--- config.mk ---
export PLATFORM = ihp-sg13g2
export DESIGN_NAME = voter_tally
export DESIGN_NICKNAME = d
export VERILOG_FILES = /design/src/rtl/voter_tally.sv
export SDC_FILE = /design/constraint.sdc
export NUM_CORES = 1
export LEC_CHECK = 0
export BUFFER_PORTS_ARGS = -buffer_cell sg13g2_buf_2
export CAP_MARGIN = 20
export CORE_UTILIZATION = 58
export CTS_BUF_LIST = sg13g2_buf_8
export DETAILED_ROUTE_END_ITERATION = 12
export GPL_ROUTABILITY_DRIVEN = 0
export PLACE_DENSITY = 0.82
export SYNTH_ARGS = -nofsm -noshare
export SYNTH_HDL_FRONTEND = slang
export SYNTH_SLANG_ARGS = --single-unit
--- constraint.sdc ---
create_clock -name clk -period 1.23 [get_ports clk]
set_clock_uncertainty 0.15 [all_clocks]
set_input_delay 0.1845 -clock clk [delete_from_list [all_inputs] [get_ports clk]]
set_output_delay 0.1845 -clock clk [all_outputs]
set_load 0.005 [all_outputs]
--- src/rtl/voter_tally.sv ---
// ---------------------------------------------------------------------------
// voter_tally
//   Sequential majority-vote tally unit. A session opens on start from
//   IDLE. The first ballot of each voter is latched during COLLECT. COLLECT
//   closes when every voter has voted or the timeout expires. COUNT then walks
//   the voters one per cycle. RESULT publishes a one-hot verdict and the yes
//   count, with a single-cycle done pulse.
//
//   Optional feature: define VOTER_QUORUM_EN to enable the quorum check.
//   When it is enabled, a session with fewer than QUORUM cast ballots reports
//   result=000 and raises no_quorum with done.
//
// Ports
//   clk         in   1         rising-edge clock
//   rst         in   1         synchronous active-high reset
//   start       in   1         open a session (sampled only in IDLE)
//   vote_valid  in   N_VOTERS  per-voter ballot strobe
//   vote_yes    in   N_VOTERS  per-voter ballot value, qualified by vote_valid
//   busy        out  1         high whenever not IDLE
//   done        out  1         one-cycle pulse, result/yes_count valid
//   result      out  3         one-hot {reject,tie,pass}; 000 = none/no quorum
//   yes_count   out  CW        yes ballots of last session
//   no_quorum   out  1         quorum failed (constant 0 without the macro)
// ---------------------------------------------------------------------------
module voter_tally #(
    parameter  int N_VOTERS = 4,
    parameter  int TIMEOUT  = 16,
    parameter  int QUORUM   = 3,
    localparam int CW       = $clog2(N_VOTERS + 1)
) (
    input  logic                clk,
    input  logic                rst,
    input  logic                start,
    input  logic [N_VOTERS-1:0] vote_valid,
    input  logic [N_VOTERS-1:0] vote_yes,
    output logic                busy,
    output logic                done,
    output logic [2:0]          result,
    output logic [CW-1:0]       yes_count,
    output logic                no_quorum
);

    localparam int TW = (TIMEOUT > 1) ? $clog2(TIMEOUT) : 1;
    localparam int IW = $clog2(N_VOTERS);

    localparam logic [TW-1:0] T_LAST  = TW'(TIMEOUT - 1);
    localparam logic [IW-1:0] I_LAST  = IW'(N_VOTERS - 1);
    localparam logic [CW:0]   NV_WIDE = (CW + 1)'(N_VOTERS);

    localparam logic [2:0] RES_REJECT = 3'b100;
    localparam logic [2:0] RES_TIE    = 3'b010;
    localparam logic [2:0] RES_PASS   = 3'b001;

    if (N_VOTERS < 2 || TIMEOUT < 1 || QUORUM < 0) begin : g_bad_param
        $error("voter_tally: illegal parameter combination");
    end

    typedef enum logic [1:0] {
        S_IDLE    = 2'd0,
        S_COLLECT = 2'd1,
        S_COUNT   = 2'd2,
        S_RESULT  = 2'd3
    } state_t;

    state_t              state_q,   state_d;
    logic [N_VOTERS-1:0] voted_q,   voted_d;
    logic [N_VOTERS-1:0] ballot_q,  ballot_d;
    logic [TW-1:0]       timer_q,   timer_d;
    logic [IW-1:0]       idx_q,     idx_d;
    logic [CW-1:0]       yes_acc_q, yes_acc_d;
    logic                done_q,    done_d;
    logic [2:0]          result_q,  result_d;
    logic [CW-1:0]       yes_cnt_q, yes_cnt_d;

    logic [N_VOTERS-1:0] new_vote;
    logic [CW:0]         yes_x2;
    logic [2:0]          verdict;

    // Only voters that have not voted yet may latch a ballot.
    assign new_vote = vote_valid & ~voted_q;
    assign yes_x2   = {yes_acc_q, 1'b0};

    always_comb begin
        if (yes_x2 < NV_WIDE)       verdict = RES_REJECT;
        else if (yes_x2 == NV_WIDE) verdict = RES_TIE;
        else                        verdict = RES_PASS;
    end

`ifdef VOTER_QUORUM_EN
    logic [CW-1:0] cast_acc_q, cast_acc_d;
    logic          nq_q,       nq_d;
    logic          quorum_fail;

    assign quorum_fail = ({{(32-CW){1'b0}}, cast_acc_q} < 32'(QUORUM));
`endif

    always_comb begin
        state_d   = state_q;
        voted_d   = voted_q;
        ballot_d  = ballot_q;
        timer_d   = timer_q;
        idx_d     = idx_q;
        yes_acc_d = yes_acc_q;
        done_d    = 1'b0;
        result_d  = result_q;
        yes_cnt_d = yes_cnt_q;
`ifdef VOTER_QUORUM_EN
        cast_acc_d = cast_acc_q;
        nq_d       = nq_q;
`endif
        unique case (state_q)
            S_IDLE: begin
                if (start) begin
                    state_d   = S_COLLECT;
                    voted_d   = '0;
                    ballot_d  = '0;
                    timer_d   = '0;
                    idx_d     = '0;
                    yes_acc_d = '0;
`ifdef VOTER_QUORUM_EN
                    cast_acc_d = '0;
`endif
                end
            end
            S_COLLECT: begin
                voted_d  = voted_q | vote_valid;
                ballot_d = (ballot_q & ~new_vote) | (vote_yes & new_vote);
                // Close on this edge if the strobes now complete the electorate.
                if ((&(voted_q | vote_valid)) || (timer_q == T_LAST)) begin
                    state_d = S_COUNT;
                    idx_d   = '0;
                end else begin
                    timer_d = timer_q + 1'b1;
                end
            end
            S_COUNT: begin
                // Abstentions (unvoted) contribute neither yes nor cast.
                yes_acc_d = yes_acc_q + CW'(ballot_q[idx_q] & voted_q[idx_q]);
`ifdef VOTER_QUORUM_EN
                cast_acc_d = cast_acc_q + CW'(voted_q[idx_q]);
`endif
                if (idx_q == I_LAST) state_d = S_RESULT;
                else                 idx_d   = idx_q + 1'b1;
            end
            S_RESULT: begin
                state_d   = S_IDLE;
                done_d    = 1'b1;
                yes_cnt_d = yes_acc_q;
                result_d  = verdict;
`ifdef VOTER_QUORUM_EN
                nq_d = quorum_fail;
                if (quorum_fail) result_d = 3'b000;
`endif
            end
            default: state_d = S_IDLE;
        endcase
    end

    always_ff @(posedge clk) begin
        if (rst) begin
            state_q   <= S_IDLE;
            voted_q   <= '0;
            ballot_q  <= '0;
            timer_q   <= '0;
            idx_q     <= '0;
            yes_acc_q <= '0;
            done_q    <= 1'b0;
            result_q  <= 3'b000;
            yes_cnt_q <= '0;
        end else begin
            state_q   <= state_d;
            voted_q   <= voted_d;
            ballot_q  <= ballot_d;
            timer_q   <= timer_d;
            idx_q     <= idx_d;
            yes_acc_q <= yes_acc_d;
            done_q    <= done_d;
            result_q  <= result_d;
            yes_cnt_q <= yes_cnt_d;
        end
    end

`ifdef VOTER_QUORUM_EN
    always_ff @(posedge clk) begin
        if (rst) begin
            cast_acc_q <= '0;
            nq_q       <= 1'b0;
        end else begin
            cast_acc_q <= cast_acc_d;
            nq_q       <= nq_d;
        end
    end

    assign no_quorum = nq_q;
`else
    assign no_quorum = 1'b0;
`endif

    assign busy      = (state_q != S_IDLE);
    assign done      = done_q;
    assign result    = result_q;
    assign yes_count = yes_cnt_q;

endmodule

==> results.md, run 1 <==
- Status: complete, no violations
- Initial Util: 60.0%
- Vias in the first global route: ~1,200
- Die width: 101 microns
- Crit-path max cell delay: about 0.24 ns
- Worst EP required: 1.11 ns
- Pre-antenna DRT Iters: 4
- Post-Route WL: 4150 microns
- Worst Hold End: state_q[0]$_SDFFE_PP0P_
- Clock Path Buffers: 2
- Layout filler cell count: 210
- Metal2 Track Usage GR: 16.9%
- I/O pin count: 20
- Setup WS pre-CTS: 0.0860 ns
- CTS root buffer: buf_8
- Metal4 Track Usage GR: 0%
- DRC errors left: 0
- Setup TNS: 0 ns
- Share of cells above drive strength 1: 14.6%
- Max VDD drop: 7.12 mV
- Clock sink total: 26
- Port bufs: 18
- Synth Warn #: 1
- Area grow syn2layout: 18.3%
- Number of nets in the layout: 223
- Antenna Nets Post-Route: 0
- Reg2reg path depth: 4
- Worst Hold Class: input port to flip-flop
- Max-Cap Viols: 0
- Hold Buf Count CTS: 0
- Max Slew Vio Count: 0
- Post-synthesis cell area: 2540 sq um
- Buffers plus inverters on the worst setup path: 0
- Antenna Cells: 0
- Slack of the critical path: approximately 0.086 ns
- Final Hold Fails: 0
- Die height: 101 microns
- CP Cell Sequence: nand2_1, mux4_1, nor3_1, mux2_1
- Clock Latency Late Sink: roughly 0.14 ns
- Synth Register Bits: 26
- TritonCTS clock tree: done
- CP delay by family, top: multiplexers
- Initial antenna violation count: 0
- Setup-failing EPs final: 0
- Critical Path AT: approximately 1 ns
- H-Tree Depth: 2
- Rows: 17
- Leakage Power: 88.5 nW
- Via density: 5.71
- Placed cell areas: 2870 sq um
- Sequential-to-total area share from yosys stat: around 50%
- Hold Startpoint: rst
- Post-Synthesis Cells: 160
- Slew headroom: about nine tenths
- Reg2Reg Launch Point: voted_q[1]$_SDFFE_PP0P_
- CP Capture Type: flip-flop
- CTS clk-pin slew, worst paths: 0.03 ns
- Period utilization: 93.0%
- Maximum operating frequency: 874 MHz
- Post-DP HPWL: 3260 microns
- Tap cells: 0
- Initial DRC Count: 84
- Reg2reg setup slack: 0.09 ns
- Top Usage Layer GRT: Metal2
- Metal3 GRT Util: 9.23%
- Pwr/cell area: roughly 680 nW/um^2
- Nature of the critical path startpoint: flip-flop
- WL per Instance: 19.6 microns
- Average cell area after synthesis: 15.9 sq um
- Die ar.: 10,200 sq um
- Pins over their fanout limit: 0
- Crit path max fanout: 5
- CP max-delay cell: mux4_1
- Slew at the pin closest to its max-slew limit: 0.204 ns
- CORE AREA: 4230 sq um
- Largest net degree at the start of global routing: 9
- Global-route wire length before repair: between 7000 and 8000 microns
- Fin area: 3000 sq um
- Hold path cells: 2
- Num CTS Buffers: 5
- Gr usage total: 6.26%
- Remaining Overflow, GRT: 0
- Critical path class: flip-flop to flip-flop
- RSZ-0062 raised after global routing: false
- Vias: 1,210
- Cell variety after synth: 29
- FF-to-FF End: yes_acc_q[2]$_SDFFE_PP0P_
- Final Critical Period: 1.14 ns
- Final core occ: 71.0%
[state kept, by name (all words and copies together), names as in the netlist]
register   count
ballot_q       4
timer_q        4
voted_q        4
result         3
yes_acc_q      3
yes_count      3
idx_q          2
state_q        2
done           1
[synthesized netlist by cell type, drive strengths merged]
| cell type | instances | area [sq um] |
|---|---|---|
| dfrbpq | 26 | 1270 |
| nand2 | 23 | 171 |
| a21oi | 20 | 181 |
| nor2 | 18 | 142 |
| nor3 | 13 | 118 |
| buf | 8 | 83.5 |
| inv | 7 | 38.1 |
| nor2b | 7 | 70.8 |
| o21ai | 6 | 54.4 |
| a221oi | 4 | 58.1 |
| nand3 | 4 | 36.3 |
| nand4 | 4 | 43.5 |
| a22oi | 3 | 32.5 |
| and2 | 3 | 27.2 |
| or4 | 3 | 43.5 |
| mux2 | 2 | 36.3 |
| nand2b | 2 | 18.1 |
| a21o | 1 | 12.7 |
| mux4 | 1 | 38.1 |
| nand3b | 1 | 12.7 |
| nor4 | 1 | 21.8 |
| or2 | 1 | 9.07 |
| tiehi | 1 | 7.26 |
| tielo | 1 | 7.26 |
[worst max-delay path by stage]
stage               slack, ns  cells past startpoint                   endpoint                     from
floorplan                0.18                      3  yes_acc_q[2]$_SDFFE_PP0P_    idx_q[0]$_SDFFE_PP0P_
global placement         0.11                      4  yes_acc_q[2]$_SDFFE_PP0P_  voted_q[2]$_SDFFE_PP0P_
detailed placement       0.09                      5    timer_q[2]$_SDFFE_PP0P_            vote_valid[0]
CTS                      0.09                      4  yes_acc_q[2]$_SDFFE_PP0P_  voted_q[3]$_SDFFE_PP0P_
global route            0.005                      6     result[2]$_SDFFE_PP0P_  state_q[0]$_SDFFE_PP0P_
finish                   0.09                      4  yes_acc_q[2]$_SDFFE_PP0P_  voted_q[1]$_SDFFE_PP0P_
[final cells by class]
| cell class | count | area, sq um | area share (%) |
|---|---|---|---|
| sequential | 26 | 1270 | 42.4 |
| inverter | 7 | 38.1 | 1.27 |
| timing repair buffer | 28 | 238 | 7.92 |
| clock inverter | 2 | 10.9 | 0.363 |
| tie | 27 | 196 | 6.53 |
| clock buffer | 5 | 118 | 3.93 |
| multi-input combinational | 117 | 1130 | 37.5 |
[stage by stage]
step / hold slack, ns / instances / total power, mW
detailed placement: 0.133 / 205 / 1.53
finish: 0.0691 / 212 / 2.03
global route: 0.0663 / 212 / 2.11
floorplan: 0.112 / 185 / 1.46
global placement: 0.126 / 205 / 1.52
CTS: 0.0634 / 212 / 2.03
[worst reg2reg max path: stages (launching register included)]
cell and delay (ns):
dfrbpq_1 0.23, nand2_1 0.08, mux4_1 0.24, nor3_1 0.14
mux2_1 0.18
[power breakdown]
| group | switching (mW) | internal, mW | total [mW] |
|---|---|---|---|
| Sequential | 0.0344 | 1.22 | 1.26 |
| Clock | 0.201 | 0.305 | 0.506 |
| Combinational | 0.162 | 0.103 | 0.265 |
[routing by layer]
metal | wire [microns] | up-vias
Metal1 | - | 652
Metal2 | 2320 | 531
Metal3 | 1730 | 27
Metal4 | 103 | 0
Metal5 | 0 | -
[placed cells by master (no fill, tap or decap), drive strengths merged, types with 3 or more instances in the layout]
master  instances
buf            33
dfrbpq         26
tiehi          26
nand2          23
a21oi          20
nor2           18
nor3           13
inv             9
nor2b           7
o21ai           6
nand4           4
a221oi          4
nand3           4
or4             3
and2            3
a22oi           3
[cell families after synthesis]
group	Yosys count	synth area share, %
AND/OR/NAND/NOR	80	28.1
AO/OA/AOI/OAI	34	13.4
flip-flops	26	50.2
buffers and inverters	15	4.79
multiplexers	3	2.93
other	2	0.572
[timing repair]
| item | 4_1_cts | 5_1_grt |
|---|---|---|
| gates resized for setup | 0 | 1 |
| setup buffers | 0 | 0 |
| hold endpoints to repair | 0 | 0 |
| endpoints found under the setup margin | 0 | 1 |
(Power assumes the default switching activity.)
==> inputs of run 2 (changes only) <==
--- a/config.mk
+++ b/config.mk
@@ -7,11 +7,10 @@
 export LEC_CHECK = 0
 export BUFFER_PORTS_ARGS = -buffer_cell sg13g2_buf_2
 export CAP_MARGIN = 20
-export CORE_UTILIZATION = 58
+export CORE_UTILIZATION = 40
 export CTS_BUF_LIST = sg13g2_buf_8
 export DETAILED_ROUTE_END_ITERATION = 12
 export GPL_ROUTABILITY_DRIVEN = 0
-export PLACE_DENSITY = 0.82
 export SYNTH_ARGS = -nofsm -noshare
 export SYNTH_HDL_FRONTEND = slang
 export SYNTH_SLANG_ARGS = --single-unit
==> results.md, run 2 (synthesis results as in run 1) <==
- Max-Cap Viols: 0
- Reg2Reg Launch Point: voted_q[3]$_SDFFE_PP0P_
- TritonCTS clock tree: done
- Global-route wire length before repair: 7260 microns
- Reg2reg path depth: 4
- Hold Startpoint: vote_valid[2]
- Pwr/cell area: 675 nW/um^2
- Vias: roughly 1,200
- Nature of the critical path startpoint: flip-flop
- Period utilization: between 90% and 100%
- Critical Path AT: 1.04 ns
- Initial Util: 42.4%
- Antenna Cells: 0
- Switching power: 400 uW
- Rows: 20
- Clock sink total: 26
- Worst Setup SP: voted_q[3]$_SDFFE_PP0P_
- Die height: 115 microns
- Post-Route WL: 4460 microns
- Initial antenna violation count: 0
- Gate power share: 13.3%
- Slew headroom: 91.5%
- Share of cells above drive strength 1: 15.1%
- RSZ-0062 raised after global routing: false
- Die width: 115 microns
- Num CTS Buffers: 5
- Pre-antenna DRT Iters: 4
- Max VDD drop: approximately 6.6 mV
- Switching Share: about a fifth
- WL per Instance: 21.0 microns
- Tap cells: 0
- CP Capture Type: flip-flop
- Setup-failing EPs final: 0
- CTS root buffer: buf_8
- CORE AREA: 5990 sq um
- Slew at the pin closest to its max-slew limit: roughly 0.21 ns
- Pwr Total: about 2.0 mW
- Post-DP HPWL: 3570 microns
- Crit path max fanout: 5
- Clock Path Buffers: 2
- Post-CTS sizing: 0
- Reg2reg setup slack: about 0.065 ns
- Initial DRC Count: 92
- Worst Hold Class: input port to flip-flop
- Int Pwr: 1.63 mW
- Setup TNS: 0 ns
- Hold path cells: 3
- Remaining Overflow, GRT: 0
- CP Capture Point: yes_acc_q[0]$_SDFFE_PP0P_
- Status: complete, no violations
- Pins over their fanout limit: 0
- Vias in the first global route: 1,175
- Critical path class: flip-flop to flip-flop
- Gr usage total: 5.04%
- Commonest cells after routing, fill and taps aside: 26 x dfrbpq_1, 26 x tiehi, 22 x nand2_1, 20 x a21oi_1, 18 x buf_2
- Number of nets in the layout: 223
- Via density: 5.80
- H-Tree Depth: 2
- Die ar.: 13,100 sq um
- Antenna Nets Post-Route: 0
- I/O pin count: 20
- Seq pwr share: 61.9%
- Final Hold Fails: 0
- Clock power frac: 24.9%
- Port bufs: 18
- Hold Buf Count CTS: 0
- CTS clk-pin slew, worst paths: 0.03 ns
- Clock Latency Late Sink: roughly 0.14 ns
- Largest regs: ballot_q: 4 flops, timer_q: 4 flops, voted_q: 4 flops
- DRC errors left: 0
- Maximum operating frequency: 859 MHz
- Worst EP required: roughly 1.1 ns
- Post-Layout Cell Count: 212
- Placed insts: 205
- Hold WS: 0.101 ns
- Area grow syn2layout: 18.6%
- Postcts setup bufs: 0
- Largest net degree at the start of global routing: 9
- Leakage Power: 196 nW
- FF-to-FF End: yes_acc_q[0]$_SDFFE_PP0P_
- Max Slew Vio Count: 0
- Final Critical Period: around 1.2 ns
-- run 2: changes by cell type in the layout (fill, tap and decap cells not counted) --
cell / previous run / this run
buf_1: 9 / 10
and2_2: 0 / 1
nor3_1: 13 / 12
nor3_2: 0 / 1
and2_1: 3 / 2
buf_2: 19 / 18
-- run 2: cell type report --
| class | count | area (sq um) |
|---|---|---|
| tie | 27 | 196 |
| timing repair buffer | 28 | 236 |
| clock buffer | 5 | 118 |
| clock inverter | 2 | 10.9 |
| sequential | 26 | 1270 |
| inverter | 7 | 38.1 |
| multi-input combinational | 117 | 1140 |
| fill | 363 | 2980 |
-- run 2: worst min path at each step --
stage / to / slack [ns]
finish: voted_q[2]$_SDFFE_PP0P_ / 0.10
floorplan: ballot_q[0]$_SDFFE_PP0P_ / 0.11
detailed placement: ballot_q[2]$_SDFFE_PP0P_ / 0.13
global route: ballot_q[0]$_SDFFE_PP0P_ / 0.10
CTS: voted_q[2]$_SDFFE_PP0P_ / 0.1
global placement: ballot_q[2]$_SDFFE_PP0P_ / 0.13
-- run 2: layer usage --
metal	up-vias	wire length, microns	global-route usage [%]
Metal3	35	1860	7.20
Metal1	653	-	-
Metal2	542	2450	13.7
Metal4	0	154	0
Metal5	-	0	0
-- run 2: power groups by stage --
stage                     Clock [mW]  Combinational (mW)  Sequential [mW]
after floorplan                    0               0.201             1.25
after detailed placement           0               0.266             1.27
after global routing           0.559               0.304             1.26
after CTS                      0.520               0.267             1.26
final                          0.505               0.269             1.26
after global placement             0               0.261             1.26
-- run 2: critical path, stage by stage, from the launching register on --
cell      delay (ns)
dfrbpq_1        0.24
nand2_1         0.08
mux4_1          0.26
nor3_1          0.14
mux2_1          0.18
-- run 2: stage by stage --
| stage | cell area [sq um] | utilization [%] | worst slack (ns) |
|---|---|---|---|
| finish | 3010 | 50.2 | 0.0652 |
| global route | 3010 | 50.2 | 0.0114 |
| CTS | 3000 | 50.1 | 0.0548 |
| detailed placement | 2870 | 47.9 | 0.0623 |
| global placement | 2870 | 47.9 | 0.104 |
| floorplan | 2720 | - | 0.180 |
